==> src/rtl/drop_sequencer_if.sv <==
// Handshake and data bundle between the sensor front end, drop_sequencer and the drop stage.
// The err signal only carries information when DROP_SEQ_ZERO_HEIGHT_GUARD_EN is defined.
interface drop_sequencer_if;
   logic        start;
   logic        abort;
   logic [7:0]  height;
   logic [15:0] t_lim;
   logic        drop_en;
   logic        busy;
   logic        done;
   logic [15:0] t_act;
   logic        drop_activated;
   logic        err;

   modport master (
      output start, abort, height, t_lim, drop_en,
      input  busy, done, t_act, drop_activated, err
   );

   modport slave (
      input  start, abort, height, t_lim, drop_en,
      output busy, done, t_act, drop_activated, err
   );
endinterface

==> src/rtl/drop_sequencer.sv <==
// Sequenced sqrt-and-compare drop controller: bit-serial 8.8 square root, t_act = root/2,
// timed drop hold. Optional zero-height guard enabled by DROP_SEQ_ZERO_HEIGHT_GUARD_EN.
module drop_sequencer #(
   parameter int unsigned HOLD_CYCLES = 4
) (
   input  logic           clk,
   input  logic           rst_n,
   drop_sequencer_if.slave bus
);

   typedef enum logic [2:0] {StIdle, StRoot, StCompare, StDrop, StZero} state_e;

   state_e      state_q;
   logic [31:0] rad_q;
   logic [19:0] rem_q;
   logic [15:0] root_q;
   logic [3:0]  iter_q;
   logic [15:0] tlim_q;
   logic        en_q;
   logic [7:0]  hold_q;
   logic [15:0] tact_q;
   logic        done_q;
   logic        drop_q;

   logic [19:0] rem_shift;
   logic [19:0] trial;
   logic        rem_ge;
   logic [19:0] rem_d;
   logic [15:0] root_d;
   logic [15:0] half_root;
   logic        hit;

   // One restoring-root step: bring in the next two radicand bits and try {root, 01}.
   always_comb begin
      rem_shift = {rem_q[17:0], rad_q[31:30]};
      trial     = {2'b00, root_q, 2'b01};
      rem_ge    = (rem_shift >= trial);
      rem_d     = rem_ge ? (rem_shift - trial) : rem_shift;
      root_d    = {root_q[14:0], rem_ge};
      half_root = {1'b0, root_q[15:1]};
      hit       = en_q && (half_root <= tlim_q);
   end

`ifdef DROP_SEQ_ZERO_HEIGHT_GUARD_EN
   logic err_q;
`endif

   always_ff @(posedge clk or negedge rst_n) begin
      if (!rst_n) begin
         state_q <= StIdle;
         rad_q   <= '0;
         rem_q   <= '0;
         root_q  <= '0;
         iter_q  <= '0;
         tlim_q  <= '0;
         en_q    <= 1'b0;
         hold_q  <= '0;
         tact_q  <= '0;
         done_q  <= 1'b0;
         drop_q  <= 1'b0;
`ifdef DROP_SEQ_ZERO_HEIGHT_GUARD_EN
         err_q   <= 1'b0;
`endif
      end else begin
         done_q <= 1'b0;
         if (state_q != StIdle && bus.abort) begin
            state_q <= StIdle;
            drop_q  <= 1'b0;
         end else begin
            case (state_q)
               StIdle: begin
                  if (bus.start && !bus.abort) begin
                     tlim_q <= bus.t_lim;
                     en_q   <= bus.drop_en;
                     rad_q  <= {bus.height, 16'h0000};
                     rem_q  <= '0;
                     root_q <= '0;
                     iter_q <= '0;
`ifdef DROP_SEQ_ZERO_HEIGHT_GUARD_EN
                     err_q  <= 1'b0;
                     state_q <= (bus.height == 8'd0) ? StZero : StRoot;
`else
                     state_q <= StRoot;
`endif
                  end
               end
               StRoot: begin
                  rad_q  <= {rad_q[29:0], 2'b00};
                  rem_q  <= rem_d;
                  root_q <= root_d;
                  iter_q <= iter_q + 4'd1;
                  if (iter_q == 4'd15) state_q <= StCompare;
               end
               StCompare: begin
                  tact_q <= half_root;
                  done_q <= 1'b1;
                  if (hit) begin
                     drop_q  <= 1'b1;
                     hold_q  <= 8'(HOLD_CYCLES);
                     state_q <= StDrop;
                  end else begin
                     state_q <= StIdle;
                  end
               end
               StDrop: begin
                  if (hold_q <= 8'd1) begin
                     drop_q  <= 1'b0;
                     state_q <= StIdle;
                  end else begin
                     hold_q <= hold_q - 8'd1;
                  end
               end
`ifdef DROP_SEQ_ZERO_HEIGHT_GUARD_EN
               StZero: begin
                  err_q   <= 1'b1;
                  done_q  <= 1'b1;
                  tact_q  <= '0;
                  state_q <= StIdle;
               end
`endif
               default: state_q <= StIdle;
            endcase
         end
      end
   end

   assign bus.busy           = (state_q != StIdle);
   assign bus.done           = done_q;
   assign bus.t_act          = tact_q;
   assign bus.drop_activated = drop_q;
`ifdef DROP_SEQ_ZERO_HEIGHT_GUARD_EN
   assign bus.err            = err_q;
`else
   assign bus.err            = 1'b0;
`endif

endmodule

==> src/flat_wrapper.sv <==
// flat-port wrapper written by rule: the top's interface ports become plain ports
module drop_sequencer_flat 
#(
   parameter int unsigned HOLD_CYCLES = 4
)
  (clk, rst_n, bus_start, bus_abort, bus_height, bus_t_lim, bus_drop_en, bus_busy, bus_done, bus_t_act, bus_drop_activated, bus_err);
  drop_sequencer_if bus_i ();
  input  logic clk;
  input  logic rst_n;
  input wire logic [$bits(bus_i.start)-1:0] bus_start;
  input wire logic [$bits(bus_i.abort)-1:0] bus_abort;
  input wire logic [$bits(bus_i.height)-1:0] bus_height;
  input wire logic [$bits(bus_i.t_lim)-1:0] bus_t_lim;
  input wire logic [$bits(bus_i.drop_en)-1:0] bus_drop_en;
  output wire logic [$bits(bus_i.busy)-1:0] bus_busy;
  output wire logic [$bits(bus_i.done)-1:0] bus_done;
  output wire logic [$bits(bus_i.t_act)-1:0] bus_t_act;
  output wire logic [$bits(bus_i.drop_activated)-1:0] bus_drop_activated;
  output wire logic [$bits(bus_i.err)-1:0] bus_err;
  assign bus_i.start = bus_start;
  assign bus_i.abort = bus_abort;
  assign bus_i.height = bus_height;
  assign bus_i.t_lim = bus_t_lim;
  assign bus_i.drop_en = bus_drop_en;
  assign bus_busy = bus_i.busy;
  assign bus_done = bus_i.done;
  assign bus_t_act = bus_i.t_act;
  assign bus_drop_activated = bus_i.drop_activated;
  assign bus_err = bus_i.err;
  drop_sequencer #(.HOLD_CYCLES(HOLD_CYCLES)) u_core (.clk(clk), .rst_n(rst_n), .bus(bus_i));
endmodule
==> config.mk <==
export PLATFORM = asap7
export DESIGN_NAME = drop_sequencer_flat
export DESIGN_NICKNAME = d
export VERILOG_FILES = /design/src/rtl/drop_sequencer_if.sv /design/src/rtl/drop_sequencer.sv /design/src/flat_wrapper.sv
export SDC_FILE = /design/constraint.sdc
export NUM_CORES = 1
export LEC_CHECK = 0
export BUFFER_PORTS_ARGS = -buffer_cell BUFx2_ASAP7_75t_R
export CORE_MARGIN = 1.5
export CORE_UTILIZATION = 38
export CORNER = TC
export DETAILED_ROUTE_END_ITERATION = 8
export PLACE_DENSITY = 0.68
export SLEW_MARGIN = 30
export SYNTH_ARGS = -nofsm -noshare
export SYNTH_HDL_FRONTEND = slang
export SYNTH_SLANG_ARGS = --single-unit
==> constraint.sdc <==
# times in ps, capacitances in fF
create_clock -name clk -period 350 [get_ports clk]
set_input_delay 70 -clock clk [delete_from_list [all_inputs] [get_ports clk]]
set_output_delay 70 -clock clk [all_outputs]
set_load 2 [all_outputs]
* Word level (Yosys, flattened, before mapping)
Cells that the tools add are included.
Word-level totals: bits in registers 115, input bits 29, output and inout port bits 20, word-level logic and storage cells 68
Operators by class: $add $sub $neg 3, magnitude comparators 3, equality and inequality tests 11, mux-type cells 24, bitwise operators 1, reduce and logical (&&, ||, !) cells 15
Operators with widths (number):
- case mux 32 bit (2 select lines) | 1
- 2-to-1 mux 18 bit | 2
- case mux 18 bit (2 select lines) | 1
- 2-to-1 mux 32 bit | 1
- case mux 16 bit (2 select lines) | 1
- greater-or-equal comparator 20 x 18 -> 1 bit | 1
- subtractor 18 bit | 1
- less-or-equal comparator 15 x 16 -> 1 bit | 1
- 2-to-1 mux 16 bit | 1
- 2-to-1 mux 8 bit | 2
- case mux 8 bit (2 select lines) | 1
- 2-to-1 mux 3 bit | 4
- inequality test 3 x 1 -> 1 bit (second input constant) | 4
- case mux 3 bit (4 select lines) | 1
- AND reduction 3 bit | 4
- less-or-equal comparator 8 x 1 -> 1 bit (second input constant) | 1
- case mux 4 bit (2 select lines) | 1
- subtractor 8 x 1 -> 8 bit (second input constant) | 1
- equality test 3 x 2 -> 1 bit (second input constant) | 2
- nonzero test 3 bit | 2
- 2-to-1 mux 1 bit | 5
- adder 4 x 1 -> 4 bit (second input constant) | 1
- equality test 4 bit (second input constant) | 1
- 2-to-1 mux 4 bit | 1
- other kinds (12) | 16

* Logic depth before layout (Yosys ltp)
Gate-level depths: netlist (run 1).
depth after elaboration 5, gate-level depth with buffers 12, depth with buffers taken out 11

* Least setup slack after synthesis (run 1)
OpenSTA, ideal clock, no wires.
path type register -> register, from reg u_core.rad_q[31], to reg u_core.rem_q[13], setup time 8.7 ps, data arrival time 394.2 ps, required time 341.3 ps, setup slack -52.9 ps, stages on the path, launching flop included 12, path buffers 0, period minus slack after synthesis 402.9 ps, path through DFFASRHQNx1 NAND2x1 INVx1 FAx1 MAJx2 AO221x1 AO31x2 AO31x2 AO32x1 XNOR2x2 OR3x1 AO32x1
On the way: cells in the longest elaborated chain, start to end 3, elaborated cells on any way between the ends 4, those cells by class add/sub (1); order compare (1); mux (2)
RTL lines:
- from (decl) | line drop_sequencer.sv:14 | logic [31:0] rad_q;
- from (signal assigned) | line drop_sequencer.sv:75 | rad_q <= {bus.height, 16'h0000};
- from (signal assigned) | line drop_sequencer.sv:88 | rad_q <= {rad_q[29:0], 2'b00};
- subtractor 18 bit or greater-or-equal comparator 20 x 18 -> 1 bit (tied branches) | line drop_sequencer.sv:38, drop_sequencer.sv:37
- 2-to-1 mux 18 bit * | line drop_sequencer.sv:38 | rem_d = rem_ge ? (rem_shift - trial) : rem_shift;
- case mux 18 bit (2 select lines) * | line drop_sequencer.sv:70 | case (state_q)
- to (signal assigned) | line drop_sequencer.sv:89 | rem_q <= rem_d;
- to (decl) | line drop_sequencer.sv:15 | logic [19:0] rem_q;
Every way passes the cells marked *; elsewhere a longest branch is shown, timed or not. A chain may end at the register's enable or synchronous reset.

* Final worst setup path (run 1)
from reg u_core.root_q[8], to reg u_core.hold_q[2]
On the way: cells in the longest elaborated chain, start to end 4
RTL lines:
- from (decl) | line drop_sequencer.sv:16 | logic [15:0] root_q;
- from (signal assigned) | line drop_sequencer.sv:90 | root_q <= root_d;
- less-or-equal comparator 15 x 16 -> 1 bit | line drop_sequencer.sv:41 | hit = en_q && (half_root <= tlim_q);
- logical AND 1 bit | line drop_sequencer.sv:41
- inequality test 2 x 1 -> 1 bit (no line)
- AND reduction 4 bit (no line)
- to (signal assigned) | line drop_sequencer.sv:99 | hold_q <= 8'(HOLD_CYCLES);
- to (signal assigned) | line drop_sequencer.sv:110 | hold_q <= hold_q - 8'd1;
- to (decl) | line drop_sequencer.sv:20 | logic [7:0] hold_q;
Every way passes these cells.

==> reports/metrics.csv, run 1 <==
stage,metric,value,unit
route,m3_length,915,um
placed_design,hpwlAfterDp,1360,um
sta,fin_crit,396,ps
yosys,async_reset_ff_share,100,%
critical_path,crit_path_end_kind,flop,
sta,finalHoldViolCount,0,
sta,clock_skew,6.37,ps
power,leakage,0.0837,uW
critical_path,startpoint,u_core.root_q[8],
yosys,netlist_instances,592,
clocking,cts_tree,built,
global_routing,grt_start_max_net_pins,37,
sta,worstMarginPinSlew,131,ps
route,wl_m4,136,um
yosys,postSynthAreaPerCell,0.147,sq um
placed_design,gp_congestion,0.580,
route,wl_per_cell,1.87,um
floorplanning,start_util,38.9,%
critical_path,reg2reg_to,u_core.hold_q[2],
route,wl_m2,681,um
sta,setup_viol,30,
route,drtAntennaViolNets,0,
cells_and_area,antenna_cells,0,
clocking,postCtsHoldBufs,0,
yosys,synth-seq-cells,98,
route,avgViaCountPerCell,6.61,
sta,slew_violations,0,
route,highest_layer,M5,
power,vdd_drop_max,5210,uV
global_routing,grt_overflow,0,
critical_path,crit_arrival,460,ps
outcome,violations,negative setup slack,
clocking,path_clk_slew,29,ps
clocking,cts_root_buf,BUFx4,
clocking,cts_buffers,9,
yosys,synth_top_flop_cell,DFFASRHQNx1,
route,drt_iter0_markers,122,
hold_path,holdCritPathClass,in2async,
sta,slew-limit-headroom,59.1,%
sta,timing.final.crit_share,113,%
outcome,status,finished with violations,
global_routing,grt_pass1_vias,5926,
global_routing,grtUsageTotal,6.73,%
floorplanning,coreArea,225,sq um
floorplanning,core.rowCount,55,
placed_design,post-place-ws,-41.7,ps
clocking,ctsLongestPathBuffers,2,
sta,tns,-872,ps
critical_path,crit_type,reg2reg,
critical_path,r2r_slack,-46,ps
floorplanning,fp.dieH,18.2,um
global_routing,grt_pass1_wl,2880,um
sta,setup_slack,-45.7,ps
floorplanning,die_x,18.2,um
route,route.detailed.drc,0,
power,power_density,19500,nW/um^2
cells_and_area,nets,864,
clocking,cts.sinks,98,
floorplanning,num_io_pins,49,
yosys,yosysWarnings,1,
sta,fmax,2530,MHz
sta,hold_ws,6.45,ps
power,power,2120,uW
floorplanning,die-area,330,sq um
yosys,ys_seq_area_share,42.6,%
cells_and_area,fin_cells,949,
critical_path,r2r_start,u_core.root_q[8],
yosys,synth_cell_type_count,43,
placed_design,io_buffers,46,
sta,rsz0062_at_grt,true,
cells_and_area,syn_to_final_growth,24.4,%
critical_path,path_max_fanout,6,
flow_run,drv_cap,0,
route,routed_wl,1780,um
route,dr.pass1.iters,4,
critical_path,worstSetupStartpointType,flop,
clocking,cts-htree-levels,3,
critical_path,rr_worst_depth,9,
cells_and_area,drive_gt1_share,38.3,%
critical_path,cp.required,414,ps
route,vias,6272,
placed_design,placedCellCount,923,
yosys,synth.cell_area,87.3,sq um
clocking,clkLatencyLatePin,69,ps
cell type report:
cell class                      count  area (sq um)
Clock inverter                      3         0.277
Multi-Input combinational cell    382          43.5
Inverter                           68          3.00
Fill cell                        1167           116
Timing Repair Buffer              175          15.6
Sequential cell                    98          37.1
Tap cell                          110          3.21
Clock buffer                       13          1.41
Tie cell                          100          4.37
synth_stat cells, types with 3 or more instances:
library cell,count,area share [%]
AO221x1,6,1.0
XNOR2x2,29,5.3
MAJx2,13,2.0
AND4x1,4,0.47
BUFx3,5,0.50
AO31x2,3,0.80
NAND2x1,42,4.2
AO21x1,37,3.7
XNOR2x1,11,2.2
OA211x2,22,2.9
INVx1,67,3.4
OR2x2,7,0.70
AND3x1,24,2.4
OR3x1,24,2.4
DFFASRHQNx1,98,43
NOR2x1,25,2.5
AND5x1,3,0.40
OAI22x1,11,1.8
AO32x1,27,3.6
OAI21x1,18,2.4
AOI21x1,9,1.2
XOR2x1,3,0.60
AND2x2,15,1.5
OA21x2,23,2.7
BUFx6f,9,1.5
AO22x1,8,1.2
BUFx2,26,2.2
sequential cells by signal, indices dropped and copies added (netlist names), 2 cells and up:
name              flops
u_core.rem_q         18
u_core.root_q        16
u_core.state_q        2
u_core.iter_q         4
u_core.rad_q         16
u_core.tlim_q        16
u_core.bus.t_act     15
u_core.hold_q         8
kinds of logic after synthesis:
kind of cell	count (synthesis)	share of synthesized area, %
AOI/OAI and AO/OA	173	23.2
xor gates and xnor gates	44	8.32
adders and majority gates	14	2.19
buffers and inverters	110	7.87
DFF	98	42.6
other	2	0.100
and+or+nand+nor	151	15.8
stage by stage:
stage	utilization, %	cell area, sq um
final	48.4	109
after detailed placement	46.9	105
after floorplan	-	91.7
after CTS	48.2	108
after global routing	48.4	109
after global placement	46.9	105
routing by layer:
| metal | vias up | track usage, % |
|---|---|---|
| M7 | - | 0 |
| M2 | 3544 | 15.4 |
| M5 | 0 | 1.66 |
| M3 | 281 | 14.1 |
| M1 | 2408 | - |
| M6 | 0 | 0 |
| M4 | 39 | 1.58 |
cells in the final DEF, fill, tap and decap left out, types with 25 or more instances in the layout:
cell type,instances
BUFx3,113
TIEHIx1,98
AO21x1,37
NOR2x1,25
BUFx2,47
DFFASRHQNx1,98
AO32x1,27
INVx1,66
NAND2x1,41
XNOR2x2,29
worst max-delay path by stage:
stage                       endpoint  slack, ps  depth (start not counted)
floorplan           u_core.rem_q[13]        -49                         11
global placement    u_core.hold_q[2]        -41                          9
detailed placement  u_core.hold_q[2]        -42                          9
CTS                 u_core.hold_q[2]        -43                          9
global route        u_core.hold_q[2]        -52                          9
finish              u_core.hold_q[2]        -46                          9
worst max-delay path, cell delays in order (launching register included):
cell	delay, ps
DFFASRHQNx1	85
XNOR2x1	30
OA211x2	39
OA211x2	38
AO221x1	30
AO222x2	46
OAI21x1	31
AND3x1	35
XNOR2x2	37
OR2x2	22
where the power goes:
| group | leakage, uW | switching [uW] | internal, uW | total, uW |
|---|---|---|---|---|
| logic | 0.0657 | 596 | 755 | 1350 |
| registers | 0.0159 | 104 | 473 | 577 |
| clock network | 0.00202 | 114 | 75.7 | 189 |
repair_timing:
item,4_1_cts,5_1_grt
setup buffers,8,2
endpoints found under the setup margin,30,30
pin swaps,30,11
cloned,2,0
resized for setup,16,6
(Power assumes the default switching activity.)
==> run 2, diff against run 1 <==
- CORE_MARGIN: 1.5 -> default
- CTS_BUF_LIST: default -> BUFx8_ASAP7_75t_R
==> run 2 against run 1 <==
Compared with the run above:
- the run still ends with negative setup slack unresolved
- power rose by 2.8%
- combinational power hardly changed
- cell count up 0.42%
- first-iteration DRC count rose by 0.82%
- critical endpoint is now u_core.rem_q[17]
- clock skew fell by 1.4 ps
- sequential share of layout area decreased by 0.41 points
- wire length increased by 0.85%
==> reports/metrics.csv, run 2 (synthesis results as in run 1) <==
stage,metric,value,unit,change
critical_path,r2r_slack,-45,ps,was -46 ps
route,m3_length,958,um,was 915 um
cells_and_area,stdcell_area,110,sq um,was 109 sq um
route,dr.pass1.iters,3,,was 4
placed_design,io_buffers,46,,unchanged
floorplanning,coreArea,225,sq um,unchanged
placed_design,hpwlAfterDp,1330,um,was 1360 um
floorplanning,core.rowCount,55,,unchanged
critical_path,endpoint,u_core.rem_q[17],,was u_core.hold_q[2]
critical_path,crit_arrival,444,ps,was 460 ps
clocking,cts.sinks,98,,unchanged
power,leakage,0.0855,uW,was 0.0837 uW
clocking,path_clk_slew,19,ps,was 29 ps
floorplanning,start_util,38.9,%,unchanged
route,wl_m4,127,um,was 136 um
clocking,cts_buffers,9,,unchanged
outcome,status,finished with violations,,unchanged
route,wl_m2,665,um,was 681 um
sta,setup_slack,-44.6,ps,was -45.7 ps
route,route.detailed.drc,0,,unchanged
route,vias,6332,,"was 6,272"
sta,worstMarginPinSlew,137,ps,was 131 ps
floorplanning,die_x,17.2,um,was 18.2 um
sta,timing.final.crit_share,113,%,about the same
clocking,clkLatencyLatePin,57,ps,was 69 ps
floorplanning,num_io_pins,49,,unchanged
placed_design,placedCellCount,922,,was 923
critical_path,worstSetupStartpointType,flop,,unchanged
cells_and_area,final_cell_mix,"119 x BUFx3, 98 x DFFASRHQNx1, 98 x TIEHIx1",,"was 113 x BUFx3, 98 x DFFASRHQNx1, 98 x TIEHIx1"
clocking,ctsLongestPathBuffers,2,,unchanged
floorplanning,fp.dieH,17.2,um,was 18.2 um
critical_path,startpoint,u_core.rem_q[2],,was u_core.root_q[8]
sta,setup_viol,30,,unchanged
critical_path,r2r_start,u_core.rem_q[2],,was u_core.root_q[8]
sta,tns,-931,ps,was -872 ps
sta,fin_crit,395,ps,was 396 ps
route,avgViaCountPerCell,6.64,,was 6.61
cells_and_area,top_register,u_core.rem_q,,unchanged
power,power_density,19800,nW/um^2,"was 19,500 nW/um^2"
route,drtAntennaViolNets,0,,unchanged
clocking,cts_root_buf,BUFx8,,was BUFx4
sta,finalHoldViolCount,0,,unchanged
flow_run,drv_cap,0,,unchanged
critical_path,crit_type,reg2reg,,unchanged
cells_and_area,largest_reg_flops,18,,unchanged
critical_path,reg2reg_to,u_core.rem_q[17],,was u_core.hold_q[2]
critical_path,rr_worst_depth,10,,was 9
global_routing,grt_pass1_vias,6041,,"was 5,926"
cells_and_area,final_common_cell,BUFx3,,unchanged
critical_path,crit_path_end_kind,flop,,unchanged
critical_path,cp.required,400,ps,was 414 ps
global_routing,grt_start_max_net_pins,50,,was 37
sta,slew_violations,0,,unchanged
clocking,cts_tree,built,,unchanged
cells_and_area,antenna_cells,0,,unchanged
route,drt_iter0_markers,123,,was 122
placed_design,gp_congestion,0.557,,was 0.580
cells_and_area,drive_gt1_share,38.7,%,was 38.3%
clocking,cts-htree-levels,3,,unchanged
cells_and_area,nets,868,,was 864
sta,fmax,2530,MHz,about the same
cells_and_area,fin_cells,953,,was 949
sta,rsz0062_at_grt,true,,unchanged
sta,clock_skew,4.99,ps,was 6.37 ps
placed_design,placed_cell_area,105,sq um,about the same
critical_path,path_max_fanout,7,,was 6
power,vdd_drop_max,5280,uV,was 5210 uV
hold_path,holdCritPathClass,in2async,,unchanged
route,routed_wl,1790,um,was 1780 um
global_routing,grt_pass1_wl,2910,um,was 2880 um
floorplanning,die-area,294,sq um,was 330 sq um
sta,hold_ws,21.5,ps,was 6.45 ps
sta,slew-limit-headroom,57.3,%,was 59.1%
placed_design,post-place-ws,-43.9,ps,was -41.7 ps
cells_and_area,syn_to_final_growth,25.9,%,was 24.4%
global_routing,grt_overflow,0,,unchanged
route,wl_per_cell,1.88,um,was 1.87 um
global_routing,grtUsageTotal,7.52,%,was 6.73%
cells_and_area,fillers,1190,,"was 1,167"
outcome,violations,negative setup slack,,unchanged
-- run 2: cell count changes in the layout (fill, tap and decap cells not counted), moves of 2 or more --
cell    previous run  this run
BUFx4              9         0
BUFx8              2        11
BUFx3            113       119
BUFx6f            17        14
BUFx2             47        45
-- run 2: final cells by class --
type	count	area, sq um	area share (%)
sequential	98	37.1	33.8
timing repair buffer	179	15.9	14.5
clock inverter	5	0.642	0.584
tie	100	4.37	3.98
multi-input combinational	382	43.7	39.7
clock buffer	11	1.92	1.75
tap	110	3.21	2.92
inverter	68	2.99	2.72
-- run 2: critical path, stage by stage, from the launching register on --
cell and delay, ps:
DFFASRHQNx1 73, XNOR2x1 30, OA211x2 37, AND3x1 21, OR4x1 38, AO32x1 41, AND3x4 36, BUFx3 25
OA211x2 33, OA21x2 24, OR3x1 29
-- run 2: worst min-delay path by stage --
| stage | start | endpoint | slack, ps | depth (start not counted) |
|---|---|---|---|---|
| 5_1_grt | rst_n | u_core.bus.done | 22 | 1 |
| 3_5_place_dp | u_core.rad_q[18] | u_core.rad_q[18] | 58 | 1 |
| 4_1_cts | rst_n | u_core.bus.done | 22 | 1 |
| 6_report | rst_n | u_core.bus.done | 21 | 1 |
| 3_3_place_gp | u_core.hold_q[7] | u_core.hold_q[7] | 57 | 1 |
| 2_1_floorplan | rst_n | u_core.bus.done | 49 | 0 |
-- run 2: where the power goes --
group | internal, uW | total (uW) | switching (uW)
clock network | 114 | 236 | 122
logic | 759 | 1360 | 602
registers | 475 | 580 | 106
total | 1350 | 2180 | 829
-- run 2: repair_timing --
action / 4_1_cts / 5_1_grt
resized for setup: 15 / 7
endpoints found under the setup margin: 30 / 30
hold buffers: 0 / 0
setup buffers: 10 / 4
hold endpoints to repair: 0 / 0
pin swaps: 29 / 14
gates cloned: 2 / 0
-- run 2: layer usage --
| metal | track usage (%) | up-vias | part of all wire (%) |
|---|---|---|---|
| M7 | 0 | - | 0 |
| M6 | 0 | 0 | 0 |
| M5 | 1.60 | 0 | 2.1 |
| M4 | 1.88 | 42 | 7.1 |
| M3 | 16.5 | 300 | 54 |
| M2 | 16.3 | 3577 | 37 |
| M1 | - | 2413 | - |
-- run 2: through the flow --
stage / utilization, % / total power (uW)
4_1_cts: 48.7 / 2160
6_report: 48.9 / 2180
3_3_place_gp: 46.9 / 1850
2_1_floorplan: - / 1570
3_5_place_dp: 46.9 / 1860
5_1_grt: 48.9 / 2260
==> run 3, diff against run 2 <==
- ABC_AREA: default -> 1
- PLACE_DENSITY: 0.68 -> 0.65
- clock period: 350 -> 490 ps (I/O delays scaled with it)
==> run 3 against run 2 <==
Compared with the run above:
- clock skew up 0.52 ps
- the flow now finishes without violations
- wire length up 4.9%
- die area up 13%
- cell count up 5.8%
- fmax up 5.0%
- register-to-register slack better by 160 ps
- count of clock-buffer cells in the layout down 1
- global-route usage down 0.61 points
- area after synthesis up 15%
==> reports/metrics.csv, run 3 <==
stage,metric,value,unit,change
power,vdd_drop_max,4080,uV,was 5280 uV
global_routing,m4_usage,1.68,%,was 1.88%
route,route.detailed.drc,0,,unchanged
yosys,ys_seq_area_share,37.0,%,was 42.6%
global_routing,grt_busiest_layer,M2,,was M3
power,power_density,13600,nW/um^2,"was 19,800 nW/um^2"
cells_and_area,top_register,u_core.rem_q,,unchanged
global_routing,grt_util_m3,13.7,%,was 16.5%
sta,tns,0,ps,was -931 ps
critical_path,r2r_slack,114,ps,was -45 ps
critical_path,startpoint,u_core.root_q[11],,was u_core.rem_q[2]
route,drtAntennaViolNets,0,,unchanged
global_routing,grt_start_max_net_pins,72,,was 50
yosys,yosys-top-cells-count,"108 x NOR2x1, 98 x DFFASRHQNx1, 90 x INVx1",,"was 98 x DFFASRHQNx1, 67 x INVx1, 42 x NAND2x1"
sta,slew_violations,0,,unchanged
global_routing,grt_overflow,0,,unchanged
floorplanning,start_util,38.9,%,about the same
yosys,async_reset_ff_share,100,%,unchanged
critical_path,crit_arrival,413,ps,was 444 ps
cells_and_area,fin_cells,1008,,was 953
yosys,synth_top_area_share,37.0,%,was 42.6%
yosys,yosysTopAreaCell,DFFASRHQNx1,,unchanged
cells_and_area,drive_gt1_share,18.5,%,was 38.7%
sta,fmax,2660,MHz,was 2530 MHz
yosys,yosysWarnings,1,,unchanged
yosys,synth_cell_type_count,35,,was 43
clocking,cts_resized,0,,was 15
clocking,clkLatencyLatePin,58,ps,was 57 ps
sta,slew-limit-headroom,49.0,%,was 57.3%
placed_design,hpwlAfterDp,1390,um,was 1330 um
route,drt_iter0_markers,161,,was 123
yosys,synth-seq-cells,98,,unchanged
global_routing,grt.m2_usage,16.9,%,was 16.3%
sta,fin_crit,376,ps,was 395 ps
sta,timing.final.crit_share,76.7,%,was 113%
clocking,cts-htree-levels,3,,unchanged
cells_and_area,syn_to_final_growth,11.3,%,was 25.9%
route,dr.pass1.iters,2,,was 3
critical_path,path_max_fanout,11,,was 7
clocking,path_clk_slew,20,ps,was 19 ps
critical_path,reg2reg_to,u_core.rem_q[0],,was u_core.rem_q[17]
clocking,cts_buffers,9,,unchanged
sta,worstMarginPinSlew,163,ps,was 137 ps
global_routing,grt_pass1_vias,5973,,"was 6,041"
global_routing,grt_pass1_wl,3020,um,was 2910 um
flow_run,drv_cap,0,,unchanged
route,vias,6499,,"was 6,332"
placed_design,placedCellCount,992,,was 922
sta,clock_skew,5.51,ps,was 4.99 ps
yosys,synth.cell_area,100,sq um,was 87.3 sq um
yosys,yosysMostFrequentCell,NOR2x1,,was DFFASRHQNx1
sta,rsz0062_at_grt,false,,was true
clocking,postCtsHoldBufs,0,,unchanged
route,avgViaCountPerCell,6.45,,was 6.64
yosys,postSynthAreaPerCell,0.133,sq um,was 0.147 sq um
cells_and_area,fillers,1321,,"was 1,190"
critical_path,rr_worst_depth,10,,unchanged
clocking,postCtsSetupBuffers,0,,was 10
placed_design,gp_congestion,0.552,,was 0.557
yosys,synth.area.top_cells,"DFFASRHQNx1 37%, NOR2x1 9.4%, NAND2x1 7.7%",,"was DFFASRHQNx1 43%, XNOR2x2 5.3%, NAND2x1 4.2%"
critical_path,cp.required,527,ps,was 400 ps
yosys,netlist_instances,755,,was 592
power,leakage,0.0728,uW,was 0.0855 uW
critical_path,crit_path_end_kind,flop,,unchanged
global_routing,grtUsageTotal,6.91,%,was 7.52%
clocking,cts_tree,built,,unchanged
cells_and_area,final_common_cell,NOR2x1,,was BUFx3
floorplanning,core.rowCount,59,,was 55
route,routed_wl,1880,um,was 1790 um
cells_and_area,final_cell_mix,"108 x NOR2x1, 98 x DFFASRHQNx1, 98 x TIEHIx1",,"was 119 x BUFx3, 98 x DFFASRHQNx1, 98 x TIEHIx1"
outcome,status,completed,,was finished with violations
floorplanning,num_io_pins,49,,unchanged
floorplanning,die_x,18.3,um,was 17.2 um
critical_path,endpoint,u_core.rem_q[0],,was u_core.rem_q[17]
placed_design,io_buffers,46,,unchanged
critical_path,r2r_start,u_core.root_q[11],,was u_core.rem_q[2]
floorplanning,die-area,333,sq um,was 294 sq um
hold_path,holdCritPathClass,in2async,,unchanged
yosys,synth_top_flop_cell,DFFASRHQNx1,,unchanged
route,wl_per_cell,1.86,um,was 1.88 um
power,power,1520,uW,was 2180 uW
sta,setup_viol,0,,was 30
cells_and_area,nets,915,,was 868
clocking,ctsLongestPathBuffers,2,,unchanged
sta,finalHoldViolCount,0,,unchanged
cells_and_area,largest_reg_flops,18,,unchanged
critical_path,worstSetupStartpointType,flop,,unchanged
clocking,cts.sinks,98,,unchanged
floorplanning,fp.dieH,18.3,um,was 17.2 um
floorplanning,coreArea,258,sq um,was 225 sq um
cells_and_area,antenna_cells,0,,unchanged
clocking,cts_root_buf,BUFx8,,unchanged
critical_path,crit_type,reg2reg,,unchanged
run 3: final cells by class:
| type | instances | area [sq um] | share of cell area [%] |
|---|---|---|---|
| repair buffers | 54 | 4.13 | 3.69 |
| clock buffers | 10 | 1.75 | 1.57 |
| clock inverters | 6 | 0.714 | 0.639 |
| multi-input cells | 522 | 55.7 | 49.8 |
| flip-flops and latches | 98 | 37.1 | 33.3 |
| well taps | 118 | 3.44 | 3.08 |
| tie cells | 100 | 4.37 | 3.91 |
| inverters | 100 | 4.52 | 4.05 |
run 3: per-layer routing:
layer / up-vias / wire length [um]
M7: - / 0
M3: 282 / 940
M6: 0 / 0
M1: 2555 / -
M5: 0 / 31
M2: 3630 / 774
M4: 32 / 132
run 3: cell families (layout without fill, tap and decap cells):
kind of cell | after synthesis | in the layout | synth area share [%]
DFF | 98 | 98 | 37.0
buffers and inverters | 133 | 170 | 7.48
AOI/OAI and AO/OA | 207 | 207 | 22.2
and+or+nand+nor | 260 | 260 | 24.4
other | 2 | 100 | 0.0871
adders and majority gates | 2 | 2 | 0.334
xor gates and xnor gates | 53 | 53 | 8.52
run 3: power by group:
group,total [uW],internal (uW),switching [uW]
logic,940,390,550
clock network,164,75.6,88.5
registers,417,316,101
total,1520,782,739
run 3: how the worst min path moves through the flow:
stage                     cells past startpoint              endpoint             start  slack (ps)
after floorplan                               1      u_core.rad_q[26]  u_core.rad_q[26]          54
after global placement                        1      u_core.rad_q[27]  u_core.rad_q[27]          56
after detailed placement                      1      u_core.rad_q[26]  u_core.rad_q[26]          57
after CTS                                     1  u_core.bus.t_act[12]             rst_n          48
after global routing                          1  u_core.bus.t_act[13]             rst_n          48
final                                         1  u_core.bus.t_act[12]             rst_n          46
run 3: through the flow:
stage | hold slack [ps] | instance area [sq um] | util [%] | worst slack [ps]
after floorplan | 54.3 | 105 | - | 171
after global placement | 56.5 | 109 | 42.3 | 110
after detailed placement | 56.7 | 109 | 42.3 | 111
after CTS | 47.7 | 112 | 43.3 | 114
after global routing | 47.6 | 112 | 43.3 | 97.5
final | 46.1 | 112 | 43.3 | 114
run 3: critical path, cell delays in order (launching register included):
cell	delay, ps
DFFASRHQNx1	78
INVx1	42
NOR2x1	25
OAI21x1	24
INVx1	21
AOI21x1	18
OAI21x1	14
AOI21x1	20
NAND2x1	51
XOR2x2	49
OAI21x1	13
